--- src/rtl/simmem_mem_responder_pkg.sv ---
// Shared types and constants for the simmem memory-side responder.
package simmem_pkg;

  localparam int unsigned DataWidth     = 32;
  localparam int unsigned IdWidth       = 2;
  localparam int unsigned AddrWidth     = 32;
  localparam int unsigned BurstLenWidth = 8;

  localparam logic [1:0] RspOkay   = 2'b00;
  localparam logic [1:0] RspSlvErr = 2'b10;

  typedef struct packed {
    logic [IdWidth-1:0]       id;
    logic [AddrWidth-1:0]     addr;
    logic [BurstLenWidth-1:0] burst_length;  // beats - 1
  } raddr_req_t;

  typedef struct packed {
    logic [IdWidth-1:0]       id;
    logic [AddrWidth-1:0]     addr;
    logic [BurstLenWidth-1:0] burst_length;  // beats - 1
  } waddr_req_t;

  typedef struct packed {
    logic [DataWidth-1:0] data;
    logic                 last;
  } wdata_req_t;

  typedef struct packed {
    logic [IdWidth-1:0]   id;
    logic [DataWidth-1:0] data;
    logic [1:0]           rsp;
    logic                 last;
  } rdata_t;

  typedef struct packed {
    logic [IdWidth-1:0] id;
    logic [1:0]         rsp;
  } wresp_t;

  typedef enum logic [1:0] {
    W_IDLE = 2'd0,
    W_DATA = 2'd1,
    W_RESP = 2'd2
  } w_state_e;

  typedef enum logic {
    R_IDLE  = 1'b0,
    R_BURST = 1'b1
  } r_state_e;

endpackage

--- src/rtl/simmem_mem_responder_if.sv ---
// Stream bundle between simmem (master) and the memory responder (slave).
// Valid/ready: a transfer happens on a rising edge where valid and ready are
// both high; a raised valid keeps its payload stable until that transfer.
interface simmem_mem_responder_if;
  import simmem_pkg::*;

  raddr_req_t raddr;
  logic       raddr_valid;
  logic       raddr_ready;
  waddr_req_t waddr;
  logic       waddr_valid;
  logic       waddr_ready;
  wdata_req_t wdata;
  logic       wdata_valid;
  logic       wdata_ready;
  rdata_t     rdata;
  logic       rdata_valid;
  logic       rdata_ready;
  wresp_t     wresp;
  logic       wresp_valid;
  logic       wresp_ready;

  modport master (
    output raddr, raddr_valid, waddr, waddr_valid, wdata, wdata_valid,
           rdata_ready, wresp_ready,
    input  raddr_ready, waddr_ready, wdata_ready, rdata, rdata_valid,
           wresp, wresp_valid
  );

  modport slave (
    input  raddr, raddr_valid, waddr, waddr_valid, wdata, wdata_valid,
           rdata_ready, wresp_ready,
    output raddr_ready, waddr_ready, wdata_ready, rdata, rdata_valid,
           wresp, wresp_valid
  );
endinterface

--- src/rtl/simmem_mem_responder_mem_array.sv ---
// Word array: one synchronous write port, one combinational read port,
// cleared to zero by the asynchronous reset.
module simmem_mem_array #(
  parameter int unsigned Words = 64,
  parameter int unsigned Width = 32,
  localparam int unsigned IdxW = $clog2(Words)
) (
  input  logic             clk,
  input  logic             rst_n,
  input  logic             we,
  input  logic [IdxW-1:0]  waddr,
  input  logic [Width-1:0] wdata,
  input  logic [IdxW-1:0]  raddr,
  output logic [Width-1:0] rdata
);
  logic [Width-1:0] mem [Words];

  // Storage update; reads in the same cycle see the pre-write contents.
  always_ff @(posedge clk or negedge rst_n) begin
    if (!rst_n) begin
      for (int i = 0; i < Words; i++) mem[i] <= '0;
    end else if (we) begin
      mem[waddr] <= wdata;
    end
  end

  assign rdata = mem[raddr];
endmodule

--- src/rtl/simmem_mem_responder.sv ---
// Memory-side responder: independent write and read FSMs over a word array.
module simmem_mem_responder
  import simmem_pkg::*;
#(
  parameter int unsigned MemWords = 64
) (
  input  logic     clk_i,
  input  logic     rst_ni,
  simmem_mem_responder_if.slave bus,
  output w_state_e w_state_dbg,
  output r_state_e r_state_dbg
);
  localparam int unsigned IdxW = $clog2(MemWords);
  typedef logic [IdxW-1:0]          idx_t;
  typedef logic [BurstLenWidth-1:0] len_t;

  // Write-side registers
  w_state_e             w_state, w_state_d;
  logic [IdWidth-1:0]   w_id, w_id_d;
  idx_t                 w_idx, w_idx_d;
  len_t                 w_len, w_len_d, w_cnt, w_cnt_d;
  logic                 w_err, w_err_d;
  logic                 mem_we;
  wresp_t               wresp;

  // Read-side registers; the outgoing beat is held in r_beat
  r_state_e             r_state, r_state_d;
  logic [IdWidth-1:0]   r_id, r_id_d;
  idx_t                 r_idx, r_idx_d;
  len_t                 r_len, r_len_d, r_cnt, r_cnt_d;
  rdata_t               r_beat, r_beat_d;
  logic                 r_valid, r_valid_d;
  idx_t                 rd_idx;
  logic [DataWidth-1:0] rd_data;

  simmem_mem_array #(.Words(MemWords), .Width(DataWidth)) u_array (
    .clk   (clk_i),
    .rst_n (rst_ni),
    .we    (mem_we),
    .waddr (w_idx),
    .wdata (bus.wdata.data),
    .raddr (rd_idx),
    .rdata (rd_data)
  );

  // Write FSM state and context registers
  always_ff @(posedge clk_i or negedge rst_ni) begin
    if (!rst_ni) begin
      w_state <= W_IDLE;
      w_id    <= '0;
      w_idx   <= '0;
      w_len   <= '0;
      w_cnt   <= '0;
      w_err   <= 1'b0;
    end else begin
      w_state <= w_state_d;
      w_id    <= w_id_d;
      w_idx   <= w_idx_d;
      w_len   <= w_len_d;
      w_cnt   <= w_cnt_d;
      w_err   <= w_err_d;
    end
  end

  // Write FSM next state and outputs; a mis-placed or missing last marks SLVERR
  always_comb begin
    w_state_d       = w_state;
    w_id_d          = w_id;
    w_idx_d         = w_idx;
    w_len_d         = w_len;
    w_cnt_d         = w_cnt;
    w_err_d         = w_err;
    mem_we          = 1'b0;
    wresp           = '0;
    bus.waddr_ready = 1'b0;
    bus.wdata_ready = 1'b0;
    bus.wresp_valid = 1'b0;
    case (w_state)
      W_IDLE: begin
        bus.waddr_ready = 1'b1;
        if (bus.waddr_valid) begin
          w_id_d    = bus.waddr.id;
          w_idx_d   = bus.waddr.addr[IdxW+1:2];
          w_len_d   = bus.waddr.burst_length;
          w_cnt_d   = '0;
          w_err_d   = 1'b0;
          w_state_d = W_DATA;
        end
      end
      W_DATA: begin
        bus.wdata_ready = 1'b1;
        if (bus.wdata_valid) begin
          mem_we  = 1'b1;
          w_idx_d = w_idx + idx_t'(1);
          w_cnt_d = w_cnt + len_t'(1);
          if (bus.wdata.last != (w_cnt == w_len)) w_err_d = 1'b1;
          if (w_cnt == w_len) w_state_d = W_RESP;
        end
      end
      W_RESP: begin
        bus.wresp_valid = 1'b1;
        wresp.id        = w_id;
        wresp.rsp       = w_err ? RspSlvErr : RspOkay;
        if (bus.wresp_ready) w_state_d = W_IDLE;
      end
      default: w_state_d = W_IDLE;
    endcase
  end

  assign bus.wresp = wresp;

  // Read FSM state, context and registered beat
  always_ff @(posedge clk_i or negedge rst_ni) begin
    if (!rst_ni) begin
      r_state <= R_IDLE;
      r_id    <= '0;
      r_idx   <= '0;
      r_len   <= '0;
      r_cnt   <= '0;
      r_beat  <= '0;
      r_valid <= 1'b0;
    end else begin
      r_state <= r_state_d;
      r_id    <= r_id_d;
      r_idx   <= r_idx_d;
      r_len   <= r_len_d;
      r_cnt   <= r_cnt_d;
      r_beat  <= r_beat_d;
      r_valid <= r_valid_d;
    end
  end

  // Read FSM: the array is read for the beat that will be presented next cycle
  always_comb begin
    r_state_d       = r_state;
    r_id_d          = r_id;
    r_idx_d         = r_idx;
    r_len_d         = r_len;
    r_cnt_d         = r_cnt;
    r_beat_d        = r_beat;
    r_valid_d       = r_valid;
    rd_idx          = '0;
    bus.raddr_ready = 1'b0;
    case (r_state)
      R_IDLE: begin
        bus.raddr_ready = 1'b1;
        rd_idx          = bus.raddr.addr[IdxW+1:2];
        if (bus.raddr_valid) begin
          r_id_d        = bus.raddr.id;
          r_idx_d       = rd_idx;
          r_len_d       = bus.raddr.burst_length;
          r_cnt_d       = '0;
          r_beat_d.id   = bus.raddr.id;
          r_beat_d.data = rd_data;
          r_beat_d.rsp  = RspOkay;
          r_beat_d.last = (bus.raddr.burst_length == '0);
          r_valid_d     = 1'b1;
          r_state_d     = R_BURST;
        end
      end
      R_BURST: begin
        rd_idx = r_idx + idx_t'(1);
        if (bus.rdata_ready) begin
          if (r_cnt == r_len) begin
            r_valid_d = 1'b0;
            r_beat_d  = '0;
            r_state_d = R_IDLE;
          end else begin
            r_idx_d       = rd_idx;
            r_cnt_d       = r_cnt + len_t'(1);
            r_beat_d.id   = r_id;
            r_beat_d.data = rd_data;
            r_beat_d.rsp  = RspOkay;
            r_beat_d.last = (r_cnt_d == r_len);
          end
        end
      end
      default: r_state_d = R_IDLE;
    endcase
  end

  assign bus.rdata       = r_beat;
  assign bus.rdata_valid = r_valid;
  assign w_state_dbg     = w_state;
  assign r_state_dbg     = r_state;
endmodule

--- src/flat_wrapper.sv ---
// flat-port wrapper written by rule: the top's interface ports become plain ports
module simmem_mem_responder_flat import simmem_pkg::*;
#(
  parameter int unsigned MemWords = 64
)
  (clk_i, rst_ni, w_state_dbg, r_state_dbg, bus_raddr, bus_raddr_valid, bus_waddr, bus_waddr_valid, bus_wdata, bus_wdata_valid, bus_rdata_ready, bus_wresp_ready, bus_raddr_ready, bus_waddr_ready, bus_wdata_ready, bus_rdata, bus_rdata_valid, bus_wresp, bus_wresp_valid);
  simmem_mem_responder_if bus_i ();
  input  logic clk_i;
  input  logic rst_ni;
  output w_state_e w_state_dbg;
  output r_state_e r_state_dbg;
  input wire logic [$bits(bus_i.raddr)-1:0] bus_raddr;
  input wire logic [$bits(bus_i.raddr_valid)-1:0] bus_raddr_valid;
  input wire logic [$bits(bus_i.waddr)-1:0] bus_waddr;
  input wire logic [$bits(bus_i.waddr_valid)-1:0] bus_waddr_valid;
  input wire logic [$bits(bus_i.wdata)-1:0] bus_wdata;
  input wire logic [$bits(bus_i.wdata_valid)-1:0] bus_wdata_valid;
  input wire logic [$bits(bus_i.rdata_ready)-1:0] bus_rdata_ready;
  input wire logic [$bits(bus_i.wresp_ready)-1:0] bus_wresp_ready;
  output wire logic [$bits(bus_i.raddr_ready)-1:0] bus_raddr_ready;
  output wire logic [$bits(bus_i.waddr_ready)-1:0] bus_waddr_ready;
  output wire logic [$bits(bus_i.wdata_ready)-1:0] bus_wdata_ready;
  output wire logic [$bits(bus_i.rdata)-1:0] bus_rdata;
  output wire logic [$bits(bus_i.rdata_valid)-1:0] bus_rdata_valid;
  output wire logic [$bits(bus_i.wresp)-1:0] bus_wresp;
  output wire logic [$bits(bus_i.wresp_valid)-1:0] bus_wresp_valid;
  assign bus_i.raddr = bus_raddr;
  assign bus_i.raddr_valid = bus_raddr_valid;
  assign bus_i.waddr = bus_waddr;
  assign bus_i.waddr_valid = bus_waddr_valid;
  assign bus_i.wdata = bus_wdata;
  assign bus_i.wdata_valid = bus_wdata_valid;
  assign bus_i.rdata_ready = bus_rdata_ready;
  assign bus_i.wresp_ready = bus_wresp_ready;
  assign bus_raddr_ready = bus_i.raddr_ready;
  assign bus_waddr_ready = bus_i.waddr_ready;
  assign bus_wdata_ready = bus_i.wdata_ready;
  assign bus_rdata = bus_i.rdata;
  assign bus_rdata_valid = bus_i.rdata_valid;
  assign bus_wresp = bus_i.wresp;
  assign bus_wresp_valid = bus_i.wresp_valid;
  simmem_mem_responder #(.MemWords(MemWords)) u_core (.clk_i(clk_i), .rst_ni(rst_ni), .bus(bus_i), .w_state_dbg(w_state_dbg), .r_state_dbg(r_state_dbg));
endmodule
--- config.mk ---
export PLATFORM = ihp-sg13g2
export DESIGN_NAME = simmem_mem_responder_flat
export DESIGN_NICKNAME = d
export VERILOG_FILES = /design/src/rtl/simmem_mem_responder_pkg.sv /design/src/rtl/simmem_mem_responder_if.sv /design/src/rtl/simmem_mem_responder_mem_array.sv /design/src/rtl/simmem_mem_responder.sv /design/src/flat_wrapper.sv
export SDC_FILE = /design/constraint.sdc
export NUM_CORES = 2
export LEC_CHECK = 0
export ABC_AREA = 1
export BUFFER_PORTS_ARGS = -buffer_cell sg13g2_buf_1
export CORE_MARGIN = 25
export CORE_UTILIZATION = 63
export CTS_BUF_LIST = sg13g2_buf_4
export CTS_CLUSTER_DIAMETER = 50
export DETAILED_ROUTE_END_ITERATION = 6
export PLACE_DENSITY_LB_ADDON = 0.08
export REMOVE_ABC_BUFFERS = 1
export SLEW_MARGIN = 20
export SYNTH_ARGS = -nofsm -noshare
export SYNTH_HDL_FRONTEND = slang
export SYNTH_SLANG_ARGS = --single-unit
--- constraint.sdc ---
create_clock -name clk_i -period 1.8 [get_ports clk_i]
set_input_delay 0.09 -clock clk_i [delete_from_list [all_inputs] [get_ports clk_i]]
set_output_delay 0.09 -clock clk_i [all_outputs]
set_load 0.03 [all_outputs]
==> flow_summary.html <==
<table>
<tr><th>Metric</th><th>Value</th></tr>
<tr><th colspan="2">Detailed routing</th></tr>
<tr><td>Routed Metal4 length</td><td>41950 µm</td></tr>
<tr><td>DRC violation count after routing</td><td>0</td></tr>
<tr><td>Metal2 wire length</td><td>236900 µm</td></tr>
<tr><td>Routed vias</td><td>99560</td></tr>
<tr><td>Count of TritonRoute iterations in the first routing pass</td><td>6</td></tr>
<tr><td>Residual antenna-violating net count after detailed routing</td><td>0</td></tr>
<tr><td>Metal3 Wirelength</td><td>229200 µm</td></tr>
<tr><td>Routed length per placed instance</td><td>34.87 µm</td></tr>
<tr><td>Mean number of vias per cell</td><td>6.819</td></tr>
<tr><td>Number of DRC violations after detailed-routing iteration 0</td><td>8252</td></tr>
<tr><td>DRT Wirelength</td><td>509100 µm</td></tr>
<tr><th colspan="2">Placement</th></tr>
<tr><td>Detail Placement HPWL</td><td>382700 µm</td></tr>
<tr><td>IO buf count</td><td>117</td></tr>
<tr><td>Place WS</td><td>-369.7 ps</td></tr>
<tr><td>Weighted congestion reported at the end of routability-driven placement</td><td>0.5191</td></tr>
<tr><th colspan="2">Worst setup path</th></tr>
<tr><td>Worst path required time</td><td>2440 ps</td></tr>
<tr><td>Largest fanout of any net on the critical path</td><td>8</td></tr>
<tr><td>Critical path launch point type</td><td>register</td></tr>
<tr><td>Signal arrival time at the worst endpoint</td><td>2620 ps</td></tr>
<tr><td>Reg2Reg Depth</td><td>19</td></tr>
<tr><td>CP cell instances</td><td>buf_8, nand2_2, nand2_2, buf_8, buf_16, buf_16, buf_16, buf_8, buf_16, a21oi_2, o21ai_1, nand3_1, nand3_1, nand3_1, buf_4, nand2b_1, nand2_1, nand2_1, nand2_1</td></tr>
<tr><td>Most numerous cell on the critical path</td><td>sg13g2_buf_16</td></tr>
<tr><td>Slowest cell on the critical path</td><td>sg13g2_dfrbpq_2</td></tr>
<tr><td>Reg-to-Reg End</td><td>u_core.bus.rdata[12]</td></tr>
<tr><td>Endpoint type of the worst setup path</td><td>register</td></tr>
<tr><td>Kind of critical path</td><td>register to register</td></tr>
<tr><td>CP peak stage delay</td><td>230 ps</td></tr>
<tr><td>Critical R2R Launch</td><td>u_core.r_idx[0]</td></tr>
<tr><td>WP buf/inv</td><td>8</td></tr>
<tr><td>Worst reg-to-reg setup slack</td><td>-170 ps</td></tr>
<tr><td>Family with the most delay on the worst path</td><td>buffers and inverters</td></tr>
<tr><th colspan="2">Worst hold path</th></tr>
<tr><td>Cell count of the worst hold path</td><td>4</td></tr>
<tr><td>Start point of the worst hold path</td><td>bus_wdata[16]</td></tr>
<tr><td>Min-delay worst type</td><td>input port to register</td></tr>
<tr><td>Endpoint of the worst hold-timing path</td><td>u_core.u_array.mem[1103]</td></tr>
<tr><th colspan="2">Floorplan</th></tr>
<tr><td>Width of the die</td><td>614.4 µm</td></tr>
<tr><td>Standard-cell row count</td><td>148</td></tr>
<tr><td>Starting Density</td><td>0.6361</td></tr>
<tr><td>Number of top-level design ports</td><td>173</td></tr>
<tr><td>DIE HEIGHT</td><td>614.4 µm</td></tr>
<tr><td>Number of well taps</td><td>0</td></tr>
<tr><td>Floorplan die area</td><td>377500 µm²</td></tr>
<tr><td>Core region area</td><td>315500 µm²</td></tr>
<tr><th colspan="2">Synthesis</th></tr>
<tr><td>Synthesized instance count</td><td>12090</td></tr>
<tr><td>Synth Cell Area</td><td>200700 µm²</td></tr>
<tr><td>Unique cell type count in the Yosys netlist</td><td>36</td></tr>
<tr><td>Share of synthesized area occupied by flip-flops and latches</td><td>0.5213</td></tr>
<tr><td>Mean cell area of the mapped netlist</td><td>16.61 µm²</td></tr>
<tr><td>Total number of yosys warnings</td><td>1</td></tr>
<tr><td>Flops &amp; latches, synth</td><td>2136</td></tr>
<tr><th colspan="2">CTS</th></tr>
<tr><td>CTS tree</td><td>done</td></tr>
<tr><td>CTS Buf Count</td><td>415</td></tr>
<tr><td>Number of H-tree levels</td><td>6</td></tr>
<tr><td>Clock sinks</td><td>2136</td></tr>
<tr><td>Root buffer cell</td><td>sg13g2_buf_4</td></tr>
<tr><td>CTS max path bufs</td><td>4</td></tr>
<tr><td>Worst skew pair latency</td><td>780 ps</td></tr>
<tr><td>Worst-path clk slew</td><td>60 ps</td></tr>
<tr><th colspan="2">GRT</th></tr>
<tr><td>Initial antenna violation count</td><td>6</td></tr>
<tr><td>Via count of the first global-routing pass</td><td>94040</td></tr>
<tr><td>Maximum number of pins on one net before global-route repair</td><td>17</td></tr>
<tr><td>Global-route usage over all layers</td><td>0.1659</td></tr>
<tr><td>Wire length of the first global-routing pass</td><td>734700 µm</td></tr>
<tr><td>Final global-route overflow total</td><td>0</td></tr>
<tr><th colspan="2">Final layout</th></tr>
<tr><td>Utilization after layout</td><td>0.7094</td></tr>
<tr><td>Most common cell after layout, fill and taps aside</td><td>sg13g2_nand2_1</td></tr>
<tr><td>Layout cell share with drive strength beyond 1</td><td>0.1532</td></tr>
<tr><td>Area growth from synthesis to layout</td><td>11.51%</td></tr>
<tr><td>Count of nets after finishing</td><td>14480</td></tr>
<tr><td>Most used cells in the layout excluding fill and tap cells</td><td>sg13g2_nand2_1 (3099), sg13g2_o21ai_1 (2513), sg13g2_dfrbpq_1 (2131), sg13g2_buf_1 (1589), sg13g2_nand3_1 (1276)</td></tr>
<tr><th colspan="2">STA</th></tr>
<tr><td>Pins over their fanout limit</td><td>1</td></tr>
<tr><td>Unrepaired setup endpoints after global routing</td><td>yes</td></tr>
<tr><td>Achievable frequency</td><td>506.4 MHz</td></tr>
<tr><td>Slew Viols, Final</td><td>0</td></tr>
<tr><td>Slew of the pin with the lowest slew margin</td><td>579.7 ps</td></tr>
<tr><td>Number of endpoints failing setup at the final stage</td><td>31</td></tr>
<tr><td>Final Cycle Share</td><td>1.097</td></tr>
<tr><td>Final critical-path setup slack</td><td>-174.6 ps</td></tr>
<tr><td>Hold Violations, Final</td><td>0</td></tr>
<tr><td>Post-route minimum period</td><td>1975 ps</td></tr>
<tr><td>Slew margin rel.</td><td>0.7688</td></tr>
<tr><td>Clk_skew</td><td>40.71 ps</td></tr>
<tr><th colspan="2">Status</th></tr>
<tr><td>Outcome</td><td>complete, but fails checks</td></tr>
<tr><td>Failing checks</td><td>fanout limit, setup timing</td></tr>
<tr><th colspan="2">Pwr</th></tr>
<tr><td>Peak supply drop</td><td>25.63 mV</td></tr>
<tr><td>Leakage dissipation</td><td>7.247 µW</td></tr>
<tr><td>Power Total</td><td>175200 µW</td></tr>
<tr><td>Pwr/cell area</td><td>782.8 nW/µm²</td></tr>
<tr><th colspan="2">Flow run</th></tr>
<tr><td>Max-cap violation count</td><td>0</td></tr>
</table>
[timing repair]
item,in CTS,in global routing
setup endpoints to repair,312,867
gates cloned,0,0
resized for setup,324,398
setup buffers,47,88
pin swaps,156,212
hold buffers,131,4
endpoints found under the hold margin,1437,9
[metal layers]
layer / global-route usage / up-vias / part of all wire
Metal2: 0.3882 / 48120 / 0.47
Metal5: 0 / - / 0.0020
Metal1: - / 46470 / -
Metal3: 0.2720 / 4878 / 0.45
Metal4: 0.01485 / 100 / 0.082
[power by group]
part	internal, µW	switching [µW]
combinational	25300	30300
sequential	89800	6760
clock	10100	12900
total	125000	50000
[worst register-to-register path, stage delays in order (launching register included)]
cell and delay, ps:
sg13g2_dfrbpq_2 230, sg13g2_buf_8 90, sg13g2_nand2_2 60, sg13g2_nand2_2 70
sg13g2_buf_8 120, sg13g2_buf_16 120, sg13g2_buf_16 90, sg13g2_buf_16 80
sg13g2_buf_8 80, sg13g2_buf_16 60, sg13g2_a21oi_2 30, sg13g2_o21ai_1 50
sg13g2_nand3_1 100, sg13g2_nand3_1 60, sg13g2_nand3_1 230, sg13g2_buf_4 170
sg13g2_nand2b_1 60, sg13g2_nand2_1 60, sg13g2_nand2_1 40, sg13g2_nand2_1 50
[cell type report]
class	count	area, µm²
Clock inverter	198	1713
Inverter	402	2281
Antenna cell	2	10.89
Sequential cell	2136	104600
Timing Repair Buffer	3032	36980
Multi-Input combinational cell	8370	71540
Clock buffer	457	6633
Tie cell	3	21.77
Fill cell	14450	91700
[kinds of logic after synthesis]
family                 after synthesis  share of synthesized area
AND/OR/NAND/NOR                   5326                     0.2129
AO/OA/AOI/OAI                     3009                     0.1373
flip-flops                        2136                     0.5213
buffers and inverters             1578                     0.1256
XOR/XNOR                            20                   0.001446
multiplexers                        15                   0.001356
other                                1                 0.00003616
[synth_stat cells (all sizes together)]
| cell type | number | area share |
|---|---|---|
| and3 | 1 | 0.000063 |
| nand3 | 1276 | 0.058 |
| a21o | 29 | 0.0018 |
| nand3b | 12 | 0.00076 |
| nand2 | 3272 | 0.12 |
| xor2 | 15 | 0.0011 |
| nor3 | 22 | 0.0011 |
| nor2b | 177 | 0.0080 |
| buf | 1176 | 0.11 |
| nor4 | 4 | 0.00027 |
| nand4 | 5 | 0.00027 |
| mux2 | 15 | 0.0014 |
| and2 | 14 | 0.00063 |
| a21oi | 460 | 0.021 |
| xnor2 | 5 | 0.00036 |
| a22oi | 7 | 0.00038 |
| inv | 402 | 0.011 |
| o21ai | 2513 | 0.11 |
| tielo | 1 | 0.000036 |
| or2 | 2 | 0.000090 |
| nand2b | 460 | 0.021 |
| dfrbpq | 2136 | 0.52 |
| nor2 | 81 | 0.0031 |
[worst max-delay path by stage]
stage,from,to,cells past startpoint
6_report,u_core.r_idx[0],u_core.bus.rdata[12],19
5_1_grt,u_core.r_idx[0],u_core.bus.rdata[4],14
4_1_cts,u_core.r_idx[0],u_core.bus.rdata[9],17
3_5_place_dp,u_core.r_state_dbg,u_core.bus.rdata[34],18
3_3_place_gp,u_core.r_state_dbg,u_core.bus.rdata[34],18
2_1_floorplan,u_core.r_state_dbg,u_core.bus.rdata[13],16
[sequential cells by signal (all words and copies together), names as in the netlist]
register	flops
u_core.bus.rdata	35
u_core.w_len	8
u_core.r_state_dbg	1
u_core.w_cnt	8
u_core.w_state_dbg	2
u_core.r_cnt	8
u_core.r_len	8
u_core.r_id	2
u_core.u_array.mem	2048
u_core.w_err	1
u_core.r_idx	6
u_core.bus.rdata_valid	1
u_core.w_idx	6
u_core.w_id	2
[stage by stage]
stage | area (µm²) | TNS [ps] | instances | hold WS (ps)
after floorplan | 177800 | -1133590 | 10910 | 187.0
after global placement | 207000 | -6753 | 13680 | 269.7
after detailed placement | 207100 | -16510 | 13690 | 277.7
after CTS | 220300 | -1471 | 14520 | 3.805
after global routing | 223800 | -6564 | 14600 | 73.62
final | 223800 | -2155 | 14600 | 150.9
Power figures use the tool's default switching activity.
